### src/rtl/cmp_result_tally_if.sv
// Result-line bundle between the 2-bit comparator, its driver and the tally monitor.
// Latency: none, wires only.
// Backpressure: none; the monitor accepts a sample whenever in_valid is high in RUN.
interface cmp_result_tally_if #(
  parameter int CNT_W = 8
);
  logic             start;
  logic             in_valid;
  logic             F1;
  logic             F2;
  logic             F3;
  logic             busy;
  logic             done;
  logic [CNT_W-1:0] gt_cnt;
  logic [CNT_W-1:0] eq_cnt;
  logic [CNT_W-1:0] lt_cnt;
  logic [CNT_W-1:0] err_cnt;
  logic [CNT_W-1:0] streak;
  logic             alarm;

  modport master (
    output start, in_valid, F1, F2, F3,
    input  busy, done, gt_cnt, eq_cnt, lt_cnt, err_cnt, streak, alarm
  );

  modport slave (
    input  start, in_valid, F1, F2, F3,
    output busy, done, gt_cnt, eq_cnt, lt_cnt, err_cnt, streak, alarm
  );
endinterface

### src/rtl/cmp_result_tally.sv
// Tallies comparator results (gt/eq/lt/malformed) over a window, tracks run length, raises a sticky alarm.
// Latency: one cycle; a sample accepted at an edge is visible right after it, and done follows the last sample.
// Backpressure: none; every in_valid cycle in RUN is consumed, and inputs are ignored in IDLE and DONE.
module cmp_result_tally #(
  parameter int CNT_W     = 8,
  parameter int WINDOW    = 16,
  parameter int STREAK_TH = 4
) (
  input logic               clk,
  input logic               rst_n,
  cmp_result_tally_if.slave bus
);
  localparam int IDX_W = $clog2(WINDOW + 1);
  localparam logic [CNT_W-1:0] TH       = CNT_W'(STREAK_TH);
  localparam logic [IDX_W-1:0] LAST_IDX = IDX_W'(WINDOW - 1);

  typedef enum logic [1:0] {IDLE, RUN, DONE} state_t;
  typedef enum logic [1:0] {K_NONE, K_GT, K_EQ, K_LT} kind_t;

  state_t           state;
  kind_t            kind;
  kind_t            prev_kind;
  logic [IDX_W-1:0] idx;
  logic [CNT_W-1:0] gt_q, eq_q, lt_q, err_q, streak_q;
  logic [CNT_W-1:0] streak_nxt;
  logic             busy_q, done_q, alarm_q;

  // Counters stick at all-ones instead of wrapping.
  function automatic logic [CNT_W-1:0] sat_inc(input logic [CNT_W-1:0] v);
    return (v == {CNT_W{1'b1}}) ? v : v + CNT_W'(1);
  endfunction

  // Decode the result triple; anything not exactly one-hot is malformed.
  always_comb begin
    kind = K_NONE;
    case ({bus.F1, bus.F2, bus.F3})
      3'b100:  kind = K_GT;
      3'b010:  kind = K_EQ;
      3'b001:  kind = K_LT;
      default: kind = K_NONE;
    endcase
  end

  // Run length if this sample is well formed; prev_kind is K_NONE after an error so a new run starts at 1.
  always_comb begin
    streak_nxt = CNT_W'(1);
    if (kind == prev_kind) streak_nxt = sat_inc(streak_q);
  end

  // Window control FSM plus all tallies, with registered busy/done.
  always_ff @(posedge clk) begin
    if (!rst_n) begin
      state     <= IDLE;
      prev_kind <= K_NONE;
      idx       <= '0;
      gt_q      <= '0;
      eq_q      <= '0;
      lt_q      <= '0;
      err_q     <= '0;
      streak_q  <= '0;
      alarm_q   <= 1'b0;
      busy_q    <= 1'b0;
      done_q    <= 1'b0;
    end else begin
      case (state)
        IDLE: begin
          done_q <= 1'b0;
          busy_q <= 1'b0;
          if (bus.start) begin
            state     <= RUN;
            busy_q    <= 1'b1;
            prev_kind <= K_NONE;
            idx       <= '0;
            gt_q      <= '0;
            eq_q      <= '0;
            lt_q      <= '0;
            err_q     <= '0;
            streak_q  <= '0;
            alarm_q   <= 1'b0;
          end
        end
        RUN: begin
          if (bus.in_valid) begin
            if (kind != K_NONE) begin
              case (kind)
                K_GT:    gt_q <= sat_inc(gt_q);
                K_EQ:    eq_q <= sat_inc(eq_q);
                K_LT:    lt_q <= sat_inc(lt_q);
                default: ;
              endcase
              streak_q  <= streak_nxt;
              prev_kind <= kind;
              if (streak_nxt == TH) alarm_q <= 1'b1;
            end else begin
              err_q     <= sat_inc(err_q);
              streak_q  <= '0;
              prev_kind <= K_NONE;
            end
            idx <= idx + IDX_W'(1);
            if (idx == LAST_IDX) begin
              state  <= DONE;
              busy_q <= 1'b0;
              done_q <= 1'b1;
            end
          end
        end
        DONE: begin
          done_q <= 1'b0;
          busy_q <= 1'b0;
          state  <= IDLE;
        end
        default: state <= IDLE;
      endcase
    end
  end

  assign bus.busy    = busy_q;
  assign bus.done    = done_q;
  assign bus.gt_cnt  = gt_q;
  assign bus.eq_cnt  = eq_q;
  assign bus.lt_cnt  = lt_q;
  assign bus.err_cnt = err_q;
  assign bus.streak  = streak_q;
  assign bus.alarm   = alarm_q;
endmodule

### src/flat_wrapper.sv
// flat-port wrapper written by rule: the top's interface ports become plain ports
module cmp_result_tally_flat 
#(
  parameter int CNT_W     = 8,
  parameter int WINDOW    = 16,
  parameter int STREAK_TH = 4
)
  (clk, rst_n, bus_start, bus_in_valid, bus_F1, bus_F2, bus_F3, bus_busy, bus_done, bus_gt_cnt, bus_eq_cnt, bus_lt_cnt, bus_err_cnt, bus_streak, bus_alarm);
  cmp_result_tally_if #(.CNT_W(CNT_W)) bus_i ();
  input logic clk;
  input logic rst_n;
  input wire logic [$bits(bus_i.start)-1:0] bus_start;
  input wire logic [$bits(bus_i.in_valid)-1:0] bus_in_valid;
  input wire logic [$bits(bus_i.F1)-1:0] bus_F1;
  input wire logic [$bits(bus_i.F2)-1:0] bus_F2;
  input wire logic [$bits(bus_i.F3)-1:0] bus_F3;
  output wire logic [$bits(bus_i.busy)-1:0] bus_busy;
  output wire logic [$bits(bus_i.done)-1:0] bus_done;
  output wire logic [$bits(bus_i.gt_cnt)-1:0] bus_gt_cnt;
  output wire logic [$bits(bus_i.eq_cnt)-1:0] bus_eq_cnt;
  output wire logic [$bits(bus_i.lt_cnt)-1:0] bus_lt_cnt;
  output wire logic [$bits(bus_i.err_cnt)-1:0] bus_err_cnt;
  output wire logic [$bits(bus_i.streak)-1:0] bus_streak;
  output wire logic [$bits(bus_i.alarm)-1:0] bus_alarm;
  assign bus_i.start = bus_start;
  assign bus_i.in_valid = bus_in_valid;
  assign bus_i.F1 = bus_F1;
  assign bus_i.F2 = bus_F2;
  assign bus_i.F3 = bus_F3;
  assign bus_busy = bus_i.busy;
  assign bus_done = bus_i.done;
  assign bus_gt_cnt = bus_i.gt_cnt;
  assign bus_eq_cnt = bus_i.eq_cnt;
  assign bus_lt_cnt = bus_i.lt_cnt;
  assign bus_err_cnt = bus_i.err_cnt;
  assign bus_streak = bus_i.streak;
  assign bus_alarm = bus_i.alarm;
  cmp_result_tally #(.CNT_W(CNT_W), .WINDOW(WINDOW), .STREAK_TH(STREAK_TH)) u_core (.clk(clk), .rst_n(rst_n), .bus(bus_i));
endmodule
### config.mk
export PLATFORM = asap7
export DESIGN_NAME = cmp_result_tally_flat
export DESIGN_NICKNAME = d
export VERILOG_FILES = /design/src/rtl/cmp_result_tally_if.sv /design/src/rtl/cmp_result_tally.sv /design/src/flat_wrapper.sv
export SDC_FILE = /design/constraint.sdc
export NUM_CORES = 1
export LEC_CHECK = 0
export BUFFER_PORTS_ARGS = -buffer_cell BUFx2_ASAP7_75t_R
export CAP_MARGIN = 20
export CORE_MARGIN = 0.75
export CORE_UTILIZATION = 50
export CORNER = BC
export CTS_BUF_LIST = BUFx16f_ASAP7_75t_R
export DETAILED_ROUTE_END_ITERATION = 10
export PLACE_DENSITY = 0.81
export SYNTH_ARGS = -nofsm -noshare
export SYNTH_HDL_FRONTEND = slang
export SYNTH_SLANG_ARGS = --single-unit
### constraint.sdc
# times in ps, capacitances in fF
create_clock -name clk -period 250 [get_ports clk]
set_input_delay 12.5 -clock clk [delete_from_list [all_inputs] [get_ports clk]]
set_output_delay 12.5 -clock clk [all_outputs]
set_load 2 [all_outputs]
======== Word level (Yosys, flattened, before mapping) ========
Index checks and enable logic that the tools add are counted.
storage, ports and cells
  bits in registers ....................... 52
  bits of input ports ..................... 7
  output and inout bits ................... 43
  logic and storage cells ................. 110
operators by class
  $add $sub $neg .......................... 6
  eq/ne operators ......................... 29
  muxes and demuxes ....................... 49
  reduce and logical (&&, ||, !) cells .... 15
operators by type and width
  operator                                       number
  2-to-1 mux 8 bit                               20
  one-hot mux 8 bit (2 select lines)             5
  adder 8 x 1 -> 8 bit, second input constant    5
  == test 8 bit, second input constant           5
  != test 2 bit, second input constant           10
  AND reduction 6 bit                            3
  2-to-1 mux 2 bit                               6
  AND reduction 3 bit                            4
  2-to-1 mux 5 bit                               2
  one-hot mux 5 bit (2 select lines)             1
  AND reduction 5 bit                            2
  2-to-1 mux 1 bit                               9
  == test 8 x 3 -> 1 bit, second input constant  1
  one-hot mux 2 bit (2 select lines)             2
  == test 2 bit, second input constant           3
  != test 2 x 1 -> 1 bit, second input constant  3
  one-hot mux 2 bit (3 select lines)             1
  nonzero test 2 bit                             3
  adder 5 x 1 -> 5 bit, second input constant    1
  == test 5 x 4 -> 1 bit, second input constant  1
  == test 2 x 1 -> 1 bit, second input constant  2
  one-hot mux 1 bit (2 select lines)             2
  == test 3 x 1 -> 1 bit, second input constant  1
  == test 3 x 2 -> 1 bit, second input constant  1
  other kinds (6)                                6

======== Depth between registers and ports, before layout ========
Gate-level depths: netlist of run 1.
  depth in word-level cells ............... 9
  mapped depth ............................ 8
  gate-level depth less buffers ........... 6

======== Least setup slack after synthesis of run 1 ========
Ideal clock, no wire load.
  kind .................................... reg2reg
  from .................................... reg u_core.state[1]
  to ...................................... reg u_core.lt_q[2], in the netlist u_core.bus.lt_cnt[2]
  setup time .............................. 15.1 ps
  arrival time ............................ 191.7 ps
  data required time ...................... 234.9 ps
  setup slack ............................. 43.2 ps
  stages on the path, launching flop included .. 8
  path buffers ............................ 1
  clock period less this slack ............ 206.8 ps
  path through ............................ DFFHQNx1 -> BUFx6f -> AND3x4 -> AO31x2 -> AND3x4 -> OR2x2 -> AND5x1 -> OA21x2
on the way
  word-level cells in the longest chain between the ends .. 3
  elaborated cells between the ends (all ways) .. 10
  classes of those cells .................. eq/ne (6); mux (1); reduce/logical (3)
ends and longest elaborated chain
  item                                                         line                     text
  from (decl)                                                  cmp_result_tally.sv:20   state_t state;
  from (signal assigned)                                       cmp_result_tally.sv:53   state <= IDLE;
  from (signal assigned)                                       cmp_result_tally.sv:70   state <= RUN;
  from (signal assigned)                                       cmp_result_tally.sv:101  state <= DONE;
  == test 2 x 1 -> 1 bit or logical NOT 2 bit (tied branches)  cmp_result_tally.sv:65   case (state)
  != test 2 bit (no line) (tied with other cells)              --
  AND reduction 6 bit (no line)                                --
  to (signal assigned)                                         cmp_result_tally.sv:88   K_LT: lt_q <= sat_inc(lt_q);
  to (decl)                                                    cmp_result_tally.sv:24   logic [CNT_W-1:0] gt_q, eq_q, lt_q, err_q, streak_q;
Several ways; a longest one is shown, not always the timed one.
A chain may end at the register's enable or synchronous reset.

======== Worst setup path after layout of run 1 ========
  from .................................... reg u_core.state[0]
  to ...................................... reg u_core.lt_q[2], in the netlist u_core.bus.lt_cnt[2]
Same word-level chain as after synthesis.

==> results.json, run 1 <==
{
  "switchingPower_uw": 176,
  "ir_drop_uv": 5210,
  "hold_buffers": 0,
  "cts_buffers": 5,
  "drc": 0,
  "drt-initial-drc-count": 78,
  "worstPathArrival_ps": 246,
  "numPortBuffers": 49,
  "htreeDepth": 2,
  "period_needed_ps": 222,
  "crit_slowest_cell": "DFFHQNx1",
  "worstSetupPathType": "register to register",
  "drt-wirelength-per-cell_um": 1.68,
  "critPathCaptureType": "register",
  "switching_share_pct": 24.6,
  "fin_crit_sh_pct": 88.8,
  "core_um2": 80.8,
  "cts_tree": "done",
  "path_max_fanout": 8,
  "dr.pass1.iters": 4,
  "ys_seq_elements": 52,
  "synth_fp_nets": 347,
  "path_delay_family": "simple AND/OR/NAND/NOR gates",
  "path_clk_slew_ps": 10,
  "viasPerCell": 6.91,
  "crit_buf_inv": 0,
  "finalWirelength_um": 763,
  "dieArea_um2": 113,
  "leakagePower_nw": 31.0,
  "yosysWarnings": 1,
  "drv_slew": 0,
  "synthArstFlopShare_pct": 0,
  "holdWs_ps": 16.1,
  "ant_nets": 0,
  "power_frac_comb_pct": 10.9,
  "synthXorXnorAreaFrac_pct": 2.39,
  "setup_viol": 0,
  "power_frac_seq_pct": 45.2,
  "cts_root_buf": "BUFx16f",
  "grt_usage_pct": 8.49,
  "vias": 3137,
  "maxSlewHeadroom_pct": 78.9,
  "worstPathRequired_ps": 274,
  "grt_pass1_vias": 2927,
  "hold_violations": 0,
  "clkLatencyLatePin_ps": 33,
  "cts_buffer_depth": 2,
  "crit_path_start_kind": "register",
  "clockPowerShare_pct": 43.9,
  "tightest_slew_ps": 67.5,
  "netlist_area_um2": 41.5,
  "synth_seq_area_share_pct": 36.6,
  "die_w_um": 10.6,
  "power_density_mw_per_mm2": 14900,
  "drv_cap": 0,
  "synth_cells": 340,
  "numClockSinks": 52,
  "io_pins": 50,
  "synth_cell_type_count": 38,
  "grt_overflow": 0,
  "fmax_mhz": 4500,
  "synth_fa_ha_area_share_pct": 0.316,
  "crit_top_cell": "AND3x4",
  "finClkSkew_ps": 2.56,
  "synth_area_leaders": "DFFHQNx1 (37%), OA21x2 (6.9%), INVx1 (5.8%)",
  "synth_comb_area_leader": "simple AND/OR/NAND/NOR gates",
  "syn_avg_cell_area_um2": 0.122,
  "final_nets": 394,
  "cpPeakStageDelay_ps": 60,
  "rsz0062_at_grt": "false",
  "internal-power_uw": 539,
  "synth-compound-area-share_pct": 22.0,
  "grt_max_degree": 27,
  "hp-class": "input pin to register",
  "cts_resized": 0,
  "initial_utilization_pct": 51.3,
  "tns_ps": 0,
  "path_cells": "AND3x4, AO31x2, AND3x4, OR2x2, AND5x1, OA21x2",
  "dp.final_hpwl_um": 576,
  "post_cts.repair.setup_buffers": 0,
  "synth.top_cell.area_share_pct": 36.6,
  "gp_congestion": 0.554,
  "die_h_um": 10.6,
  "diodes": 0,
  "num_rows": 33,
  "area_growth_pct": 15.5,
  "status": "complete, no violations",
  "yosysTopAreaCell": "DFFHQNx1",
  "ys.flop_type": "DFFHQNx1",
  "grt_pass1_wl_um": 1250,
  "layout-drive-gt1-share_pct": 35.8,
  "yosys.area_share.simple_pct": 29.4
}
cell usage after synthesis, types with 4 or more instances:
master,instances
OA211x2,8
OR2x2,7
OR4x1,12
OAI21x1,10
OA21x2,28
INVx1,55
DFFHQNx1,52
AND5x1,4
AND3x1,26
NOR2x1,13
NAND2x1,4
AND2x2,17
AO32x1,7
OR5x1,4
AOI21x1,6
AO21x1,20
AND4x1,8
BUFx2,7
OR3x1,21
stage by stage:
step                cells  util (%)  area [um^2]  total power [mW]  setup slack, ps
global route          454      59.3         47.9             0.731             20.7
CTS                   454      59.3         47.9             0.717             27.1
global placement      446      57.0         46.1             0.409             26.5
detailed placement    446      57.0         46.1             0.410             22.9
finish                454      59.3         47.9             0.715             27.9
floorplan             340         -         41.5             0.403             43.2
cells in the final DEF, fill, tap and decap left out, drive strengths merged:
| cell | netlist | routed |
|---|---|---|
| INV | 57 | 60 |
| BUF | 14 | 59 |
| DFFHQN | 52 | 52 |
| OA21 | 28 | 28 |
| AND3 | 28 | 28 |
| OR3 | 21 | 21 |
| AO21 | 20 | 20 |
| AND2 | 18 | 18 |
| NOR2 | 14 | 14 |
| OR4 | 12 | 12 |
| AND4 | 11 | 11 |
| OAI21 | 10 | 10 |
| OA211 | 8 | 8 |
| OR2 | 7 | 7 |
| AO32 | 7 | 7 |
| AOI21 | 6 | 6 |
| OR5 | 4 | 4 |
| AND5 | 4 | 4 |
| NAND2 | 4 | 4 |
| XNOR2 | 4 | 4 |
| XOR2 | 2 | 2 |
| NOR3 | 2 | 2 |
| AO31 | 1 | 1 |
| NAND3 | 1 | 1 |
| OA31 | 1 | 1 |
| OA33 | 1 | 1 |
| MAJ | 1 | 1 |
| OAI22 | 1 | 1 |
| AOI211 | 1 | 1 |
kinds of logic after synthesis:
kind of cell             count (synthesis)
AO/OA/AOI/OAI                           84
adder cells (fa/ha/maj)                  1
flip-flops                              52
buffers and inverters                   71
AND/OR/NAND/NOR                        126
XOR/XNOR                                 6
area by class of cell:
class / instances / area [um^2]
Clock inverter: 3 / 0.219
Fill cell: 436 / 32.9
Inverter: 57 / 2.52
Multi-Input combinational cell: 217 / 22.5
Tap cell: 66 / 1.92
Clock buffer: 5 / 1.60
Timing Repair Buffer: 54 / 4.01
Sequential cell: 52 / 15.2
registers in the layout, indices dropped and copies added, names as in the netlist:
signal,count
u_core.bus.gt_cnt,8
u_core.bus.eq_cnt,8
u_core.bus.alarm,1
u_core.state,2
u_core.idx,5
u_core.bus.err_cnt,8
u_core.prev_kind,2
u_core.bus.lt_cnt,8
u_core.bus.done,1
u_core.bus.streak,8
u_core.bus.busy,1
final timing paths:
kind / start / end / slack [ps] / cells after the start
worst max-delay path: u_core.state[0]$_SDFFE_PN0P_ / u_core.bus.lt_cnt[2]$_SDFFE_PN0P_ / 28 / 6
worst min-delay path: bus_in_valid / u_core.idx[0]$_SDFFE_PN0P_ / 16 / 3
worst max register to register: u_core.state[0]$_SDFFE_PN0P_ / u_core.bus.lt_cnt[2]$_SDFFE_PN0P_ / 28 / 6
worst min register to register: u_core.bus.alarm$_SDFFE_PN0P_ / u_core.bus.alarm$_SDFFE_PN0P_ / 38 / 1
worst register-to-register path: stages, from the launching register on:
cell,delay (ps)
DFFHQNx1,60
AND3x4,34
AO31x2,31
AND3x4,27
OR2x2,17
AND5x1,30
OA21x2,16
power by group through the flow:
| stage | logic, mW | registers [mW] | clock network, mW |
|---|---|---|---|
| after detailed placement | 0.0776 | 0.332 | 0 |
| after CTS | 0.0778 | 0.324 | 0.316 |
| after floorplan | 0.0722 | 0.331 | 0 |
| after global routing | 0.0814 | 0.323 | 0.326 |
| after global placement | 0.0772 | 0.332 | 0 |
| final | 0.0778 | 0.323 | 0.314 |
per-layer routing:
layer	routed length (um)	GRT usage, %	part of all wire, %	up-vias
M4	71	2.80	9.3	32
M7	0	0	0	-
M6	0	0	0	0
M3	363	16.6	48	188
M1	-	-	-	1274
M5	26	2.46	3.4	0
M2	302	19.6	40	1643
No activity file was read; power rests on OpenSTA's default activity.
==> run 2: changes to the inputs <==
GPL_TIMING_DRIVEN = 0   (was unset)
SKIP_LAST_GASP = 1   (was unset)
==> run 2 against run 1 <==
Total power up 5.5%. Worst hold slack got worse by 1.1 ps. Via count is 4.9% higher. Combinational power up 10%. Count of clock-buffer cells in the layout rose by 1. Register-to-register slack better by 6 ps. Sequential share of layout area shrank 0.54 points. Non-clock buffer count grew 5. Sequential cell count unchanged. Core utilization rose by 1.0 points.
==> results.json, run 2 (synthesis gave the netlist of run 1 again) <==
{
  "htreeDepth": 2,
  "hold-path-cell-count": 3,
  "worstReg2RegEnd": "u_core.bus.eq_cnt[3]$_SDFFE_PN0P_",
  "drv_slew": 0,
  "period_needed_ps": 216,
  "gp_congestion": 0.540,
  "diodes": 0,
  "cts_resized": 0,
  "hold_buffers": 0,
  "grt_pass1_wl_um": 1350,
  "reg2reg_slack_ps": 34,
  "maxSlewHeadroom_pct": 81.3,
  "final.fill_count": 445,
  "crit_path_start_kind": "register",
  "worstSetupPathType": "register to register",
  "die_h_um": 10.6,
  "dp_cells": 451,
  "core_um2": 80.8,
  "path_clk_slew_ps": 10,
  "cts_buffers": 5,
  "critPathCaptureType": "register",
  "grt_max_degree": 17,
  "r2r_start": "u_core.bus.eq_cnt[0]$_SDFFE_PN0P_",
  "initial_utilization_pct": 51.3,
  "leakagePower_nw": 31.9,
  "dr.pass1.iters": 3,
  "tns_ps": 0,
  "grt_overflow": 0,
  "clkLatencyLatePin_ps": 33,
  "cts_tree": "done",
  "finClkSkew_ps": 2.76,
  "area_growth_pct": 17.5,
  "layout_common_cells": "INVx1 (55), BUFx2 (52), DFFHQNx1 (52)",
  "worstPathArrival_ps": 241,
  "dieArea_um2": 113,
  "drc": 0,
  "hp-start": "bus_in_valid",
  "cts_root_buf": "BUFx16f",
  "dp.final_hpwl_um": 609,
  "power_density_mw_per_mm2": 15500,
  "path_max_fanout": 9,
  "num_rows": 33,
  "final_common_cell": "INVx1",
  "cts_buffer_depth": 2,
  "grt_pass1_vias": 3056,
  "drv_cap": 0,
  "hold-path-endpoint": "u_core.idx[0]$_SDFFE_PN0P_",
  "status": "complete, no violations",
  "fin_crit_sh_pct": 86.4,
  "finalPower_uw": 754,
  "fmax_mhz": 4630,
  "worstPathRequired_ps": 275,
  "die_w_um": 10.6,
  "post_cts.repair.setup_buffers": 0,
  "finalWirelength_um": 822,
  "viasPerCell": 7.17,
  "vias": 3291,
  "worstRegToRegCells": 7,
  "numPortBuffers": 45,
  "fin_cells": 459,
  "drt-wirelength-per-cell_um": 1.79,
  "ant_nets": 0,
  "hold_violations": 0,
  "final_nets": 399,
  "io_pins": 50,
  "drt-initial-drc-count": 68,
  "numClockSinks": 52,
  "rsz0062_at_grt": "false",
  "holdWs_ps": 15.0,
  "tightest_slew_ps": 59.8,
  "grt_usage_pct": 9.11,
  "setup_viol": 0,
  "ir_drop_uv": 4510,
  "hp-class": "input pin to register",
  "layout-drive-gt1-share_pct": 36.6
}
-- run 2: changes by cell type in the layout (fill, tap and decap cells not counted), sizes merged --
| cell | delta |
|---|---|
| BUF | +6 |
| INV | -1 |
-- run 2: area by class of cell --
class | count | area (um^2) | area share [%]
multi-input combinational | 217 | 22.5 | 46.1
sequential | 52 | 15.2 | 31.1
timing repair buffer | 45 | 3.28 | 6.73
inverter | 57 | 2.52 | 5.17
clock buffer | 6 | 1.92 | 3.95
tap | 66 | 1.92 | 3.95
buffer | 14 | 1.33 | 2.72
clock inverter | 2 | 0.131 | 0.269
-- run 2: power by group --
part           leakage (nW)  internal (mW)  switching (mW)
sequential             8.57          0.319         0.00302
combinational          21.3         0.0354          0.0503
clock                  2.04          0.221           0.125
-- run 2: worst max-delay path, cell delays in order (launching register included) --
cell	delay [ps]
DFFHQNx1	48
OR4x1	40
OR4x1	37
OAI22x1	13
OR3x1	14
BUFx3	18
AO21x1	16
AND3x1	18
-- run 2: metal layers --
layer / wire (um) / up-vias / track usage, %
M1: - / 1284 / -
M2: 315 / 1757 / 21.4
M3: 401 / 218 / 18.0
M4: 81 / 32 / 2.65
M5: 23 / 0 / 2.34
M6: 0 / 0 / 0
M7: 0 / - / 0
-- run 2: per-stage QoR --
stage	utilization (%)	worst slack, ps	cell area [um^2]
finish	60.3	33.9	48.7
global route	60.3	29.7	48.7
CTS	60.3	36.1	48.7
detailed placement	57.8	33.1	46.7
global placement	57.8	33.8	46.7
floorplan	-	43.2	41.5
-- run 2: how the worst max path moves through the flow --
stage | startpoint | endpoint | slack (ps)
6_report | u_core.bus.eq_cnt[0]$_SDFFE_PN0P_ | u_core.bus.eq_cnt[3]$_SDFFE_PN0P_ | 34
3_3_place_gp | u_core.state[1]$_SDFFE_PN0P_ | u_core.bus.lt_cnt[6]$_SDFFE_PN0P_ | 34
3_5_place_dp | u_core.bus.eq_cnt[0]$_SDFFE_PN0P_ | u_core.bus.eq_cnt[3]$_SDFFE_PN0P_ | 33
5_1_grt | u_core.bus.eq_cnt[0]$_SDFFE_PN0P_ | u_core.bus.eq_cnt[5]$_SDFFE_PN0P_ | 30
2_1_floorplan | u_core.state[1]$_SDFFE_PN0P_ | u_core.bus.lt_cnt[2]$_SDFFE_PN0P_ | 43
4_1_cts | u_core.bus.eq_cnt[0]$_SDFFE_PN0P_ | u_core.bus.eq_cnt[5]$_SDFFE_PN0P_ | 36
==> run 3: changes to the inputs <==
BUFFER_PORTS_ARGS = -buffer_cell BUFx3_ASAP7_75t_R   (was -buffer_cell BUFx2_ASAP7_75t_R)
==> run 3 against run 2 <==
Worst setup slack worse by 0.17 ps. Count of clock-buffer cells in the layout unchanged. Sequential power about the same. Sequential share of layout area down 0.41 points. Global-route usage up 0.11 points. Clock power about the same. Via count down 1.7%. Combinational power up 1%. Core utilization up 0.81 points. Clock skew down 0.18 ps. Non-clock buffer count unchanged. Cell area up 1.3%.
==> results.json, run 3 (synthesis gave the netlist of run 1 again) <==
{
  "dp.final_hpwl_um": 614,
  "clkLatencyLatePin_ps": 33,
  "grt_pass1_wl_um": 1350,
  "drt-initial-drc-count": 82,
  "area_growth_pct": 19.1,
  "hp-start": "bus_in_valid",
  "die_h_um": 10.6,
  "ir_drop_uv": 5250,
  "hold-path-endpoint": "u_core.idx[0]$_SDFFE_PN0P_",
  "gp_congestion": 0.536,
  "post_cts.repair.setup_buffers": 0,
  "final_common_cell": "INVx1",
  "htreeDepth": 2,
  "fmax_mhz": 4620,
  "switching_share_pct": 23.7,
  "grt_max_degree": 17,
  "drv_slew": 0,
  "status": "complete, no violations",
  "multi_input_area_um2": 22.5,
  "finClkSkew_ps": 2.58,
  "tns_ps": 0,
  "path_clk_slew_ps": 11,
  "tightest_slew_ps": 59.7,
  "numClockSinks": 52,
  "io_pins": 50,
  "power_frac_seq_pct": 42.6,
  "drv_cap": 0,
  "finalPower_uw": 756,
  "core_um2": 80.8,
  "hold_violations": 0,
  "dieArea_um2": 113,
  "cts_tree": "done",
  "drt-wirelength-per-cell_um": 1.81,
  "rsz0062_at_grt": "false",
  "worstSetupPathType": "register to register",
  "place_ws_ps": 32.8,
  "fin_area_um2": 49.4,
  "cpPeakStageDelay_ps": 48,
  "crit_slowest_cell": "DFFHQNx1",
  "reg2reg_slack_ps": 34,
  "grt_pass1_vias": 3026,
  "layout_common_cells": "INVx1 (55), DFFHQNx1 (52), BUFx3 (48)",
  "regArea_um2": 15.2,
  "worstPathRequired_ps": 274,
  "path_max_fanout": 9,
  "hp-class": "input pin to register",
  "worstPathArrival_ps": 240,
  "cts_root_buf": "BUFx16f",
  "internal-power_uw": 577,
  "final.fill_count": 426,
  "worstRegToRegCells": 7,
  "vias": 3234,
  "ant_nets": 0,
  "setup_ws_ps": 33.8,
  "place_area_um2": 47.3,
  "diodes": 0,
  "maxSlewHeadroom_pct": 81.3,
  "cts_buffer_depth": 2,
  "path_cells": "OR4x1, OR4x1, OAI22x1, OR3x1, BUFx3, OA21x2, OA21x2",
  "r2r_start": "u_core.bus.eq_cnt[0]$_SDFFE_PN0P_",
  "holdWs_ps": 11.4,
  "numPortBuffers": 45,
  "clockPowerShare_pct": 45.9,
  "power_density_mw_per_mm2": 15300,
  "critPathLaunch": "u_core.bus.eq_cnt[0]$_SDFFE_PN0P_",
  "num_rows": 33,
  "fin_crit_sh_pct": 86.5,
  "final_nets": 399,
  "layout-drive-gt1-share_pct": 36.6,
  "die_w_um": 10.6,
  "switchingPower_uw": 179,
  "period_needed_ps": 216,
  "grt_usage_pct": 9.22,
  "hold-path-cell-count": 3,
  "power_frac_comb_pct": 11.5,
  "cts_buffers": 5,
  "viasPerCell": 7.05,
  "hold_buffers": 0,
  "crit_path_start_kind": "register",
  "crit_buf_inv": 1,
  "grt_overflow": 0,
  "worstReg2RegEnd": "u_core.bus.eq_cnt[5]$_SDFFE_PN0P_",
  "critPathCaptureType": "register",
  "path_delay_family": "simple AND/OR/NAND/NOR gates",
  "leakagePower_nw": 33.4,
  "drc": 0,
  "setup_viol": 0,
  "initial_utilization_pct": 51.3,
  "cts_resized": 0,
  "finalWirelength_um": 830,
  "dr.pass1.iters": 4
}
[run 3: cell type report]
class	instances	share of cell area, %
clock inverters	2	0.266
plain buffers	14	2.69
repair buffers	45	7.97
flip-flops and latches	52	30.7
well taps	66	3.90
clock buffers	6	3.90
multi-input cells	217	45.5
inverters	57	5.11
[run 3: how the worst max path moves through the flow]
stage                                                   end  slack [ps]  cells past startpoint
after global routing      u_core.bus.eq_cnt[4]$_SDFFE_PN0P_          29                      7
final                     u_core.bus.eq_cnt[5]$_SDFFE_PN0P_          34                      7
after CTS                 u_core.bus.eq_cnt[5]$_SDFFE_PN0P_          36                      7
after floorplan           u_core.bus.lt_cnt[2]$_SDFFE_PN0P_          43                      7
after global placement    u_core.bus.lt_cnt[6]$_SDFFE_PN0P_          34                      7
after detailed placement  u_core.bus.eq_cnt[3]$_SDFFE_PN0P_          33                      7
[run 3: worst register-to-register path, stage delays in order (launching register included)]
cell      delay [ps]
DFFHQNx1          48
OR4x1             40
OR4x1             39
OAI22x1           13
OR3x1             14
BUFx3             19
OA21x2            20
OA21x2            15
[run 3: power by group through the flow]
stage | sequential [mW] | combinational, mW | clock (mW)
after floorplan | 0.331 | 0.0722 | 0
after global placement | 0.331 | 0.0849 | 0
after detailed placement | 0.331 | 0.0858 | 0
after CTS | 0.322 | 0.0863 | 0.348
after global routing | 0.322 | 0.0898 | 0.357
final | 0.322 | 0.0868 | 0.347
[run 3: per-stage QoR]
step | instances | utilization, %
after global placement | 451 | 58.6
after global routing | 459 | 61.1
after floorplan | 340 | -
after CTS | 459 | 61.1
final | 459 | 61.1
after detailed placement | 451 | 58.6
[run 3: per-layer routing]
| layer | global-route usage (%) | wire (um) |
|---|---|---|
| M2 | 20.8 | 318 |
| M3 | 18.8 | 412 |
| M7 | 0 | 0 |
| M4 | 2.94 | 75 |
| M5 | 2.23 | 24 |
| M6 | 0 | 0 |
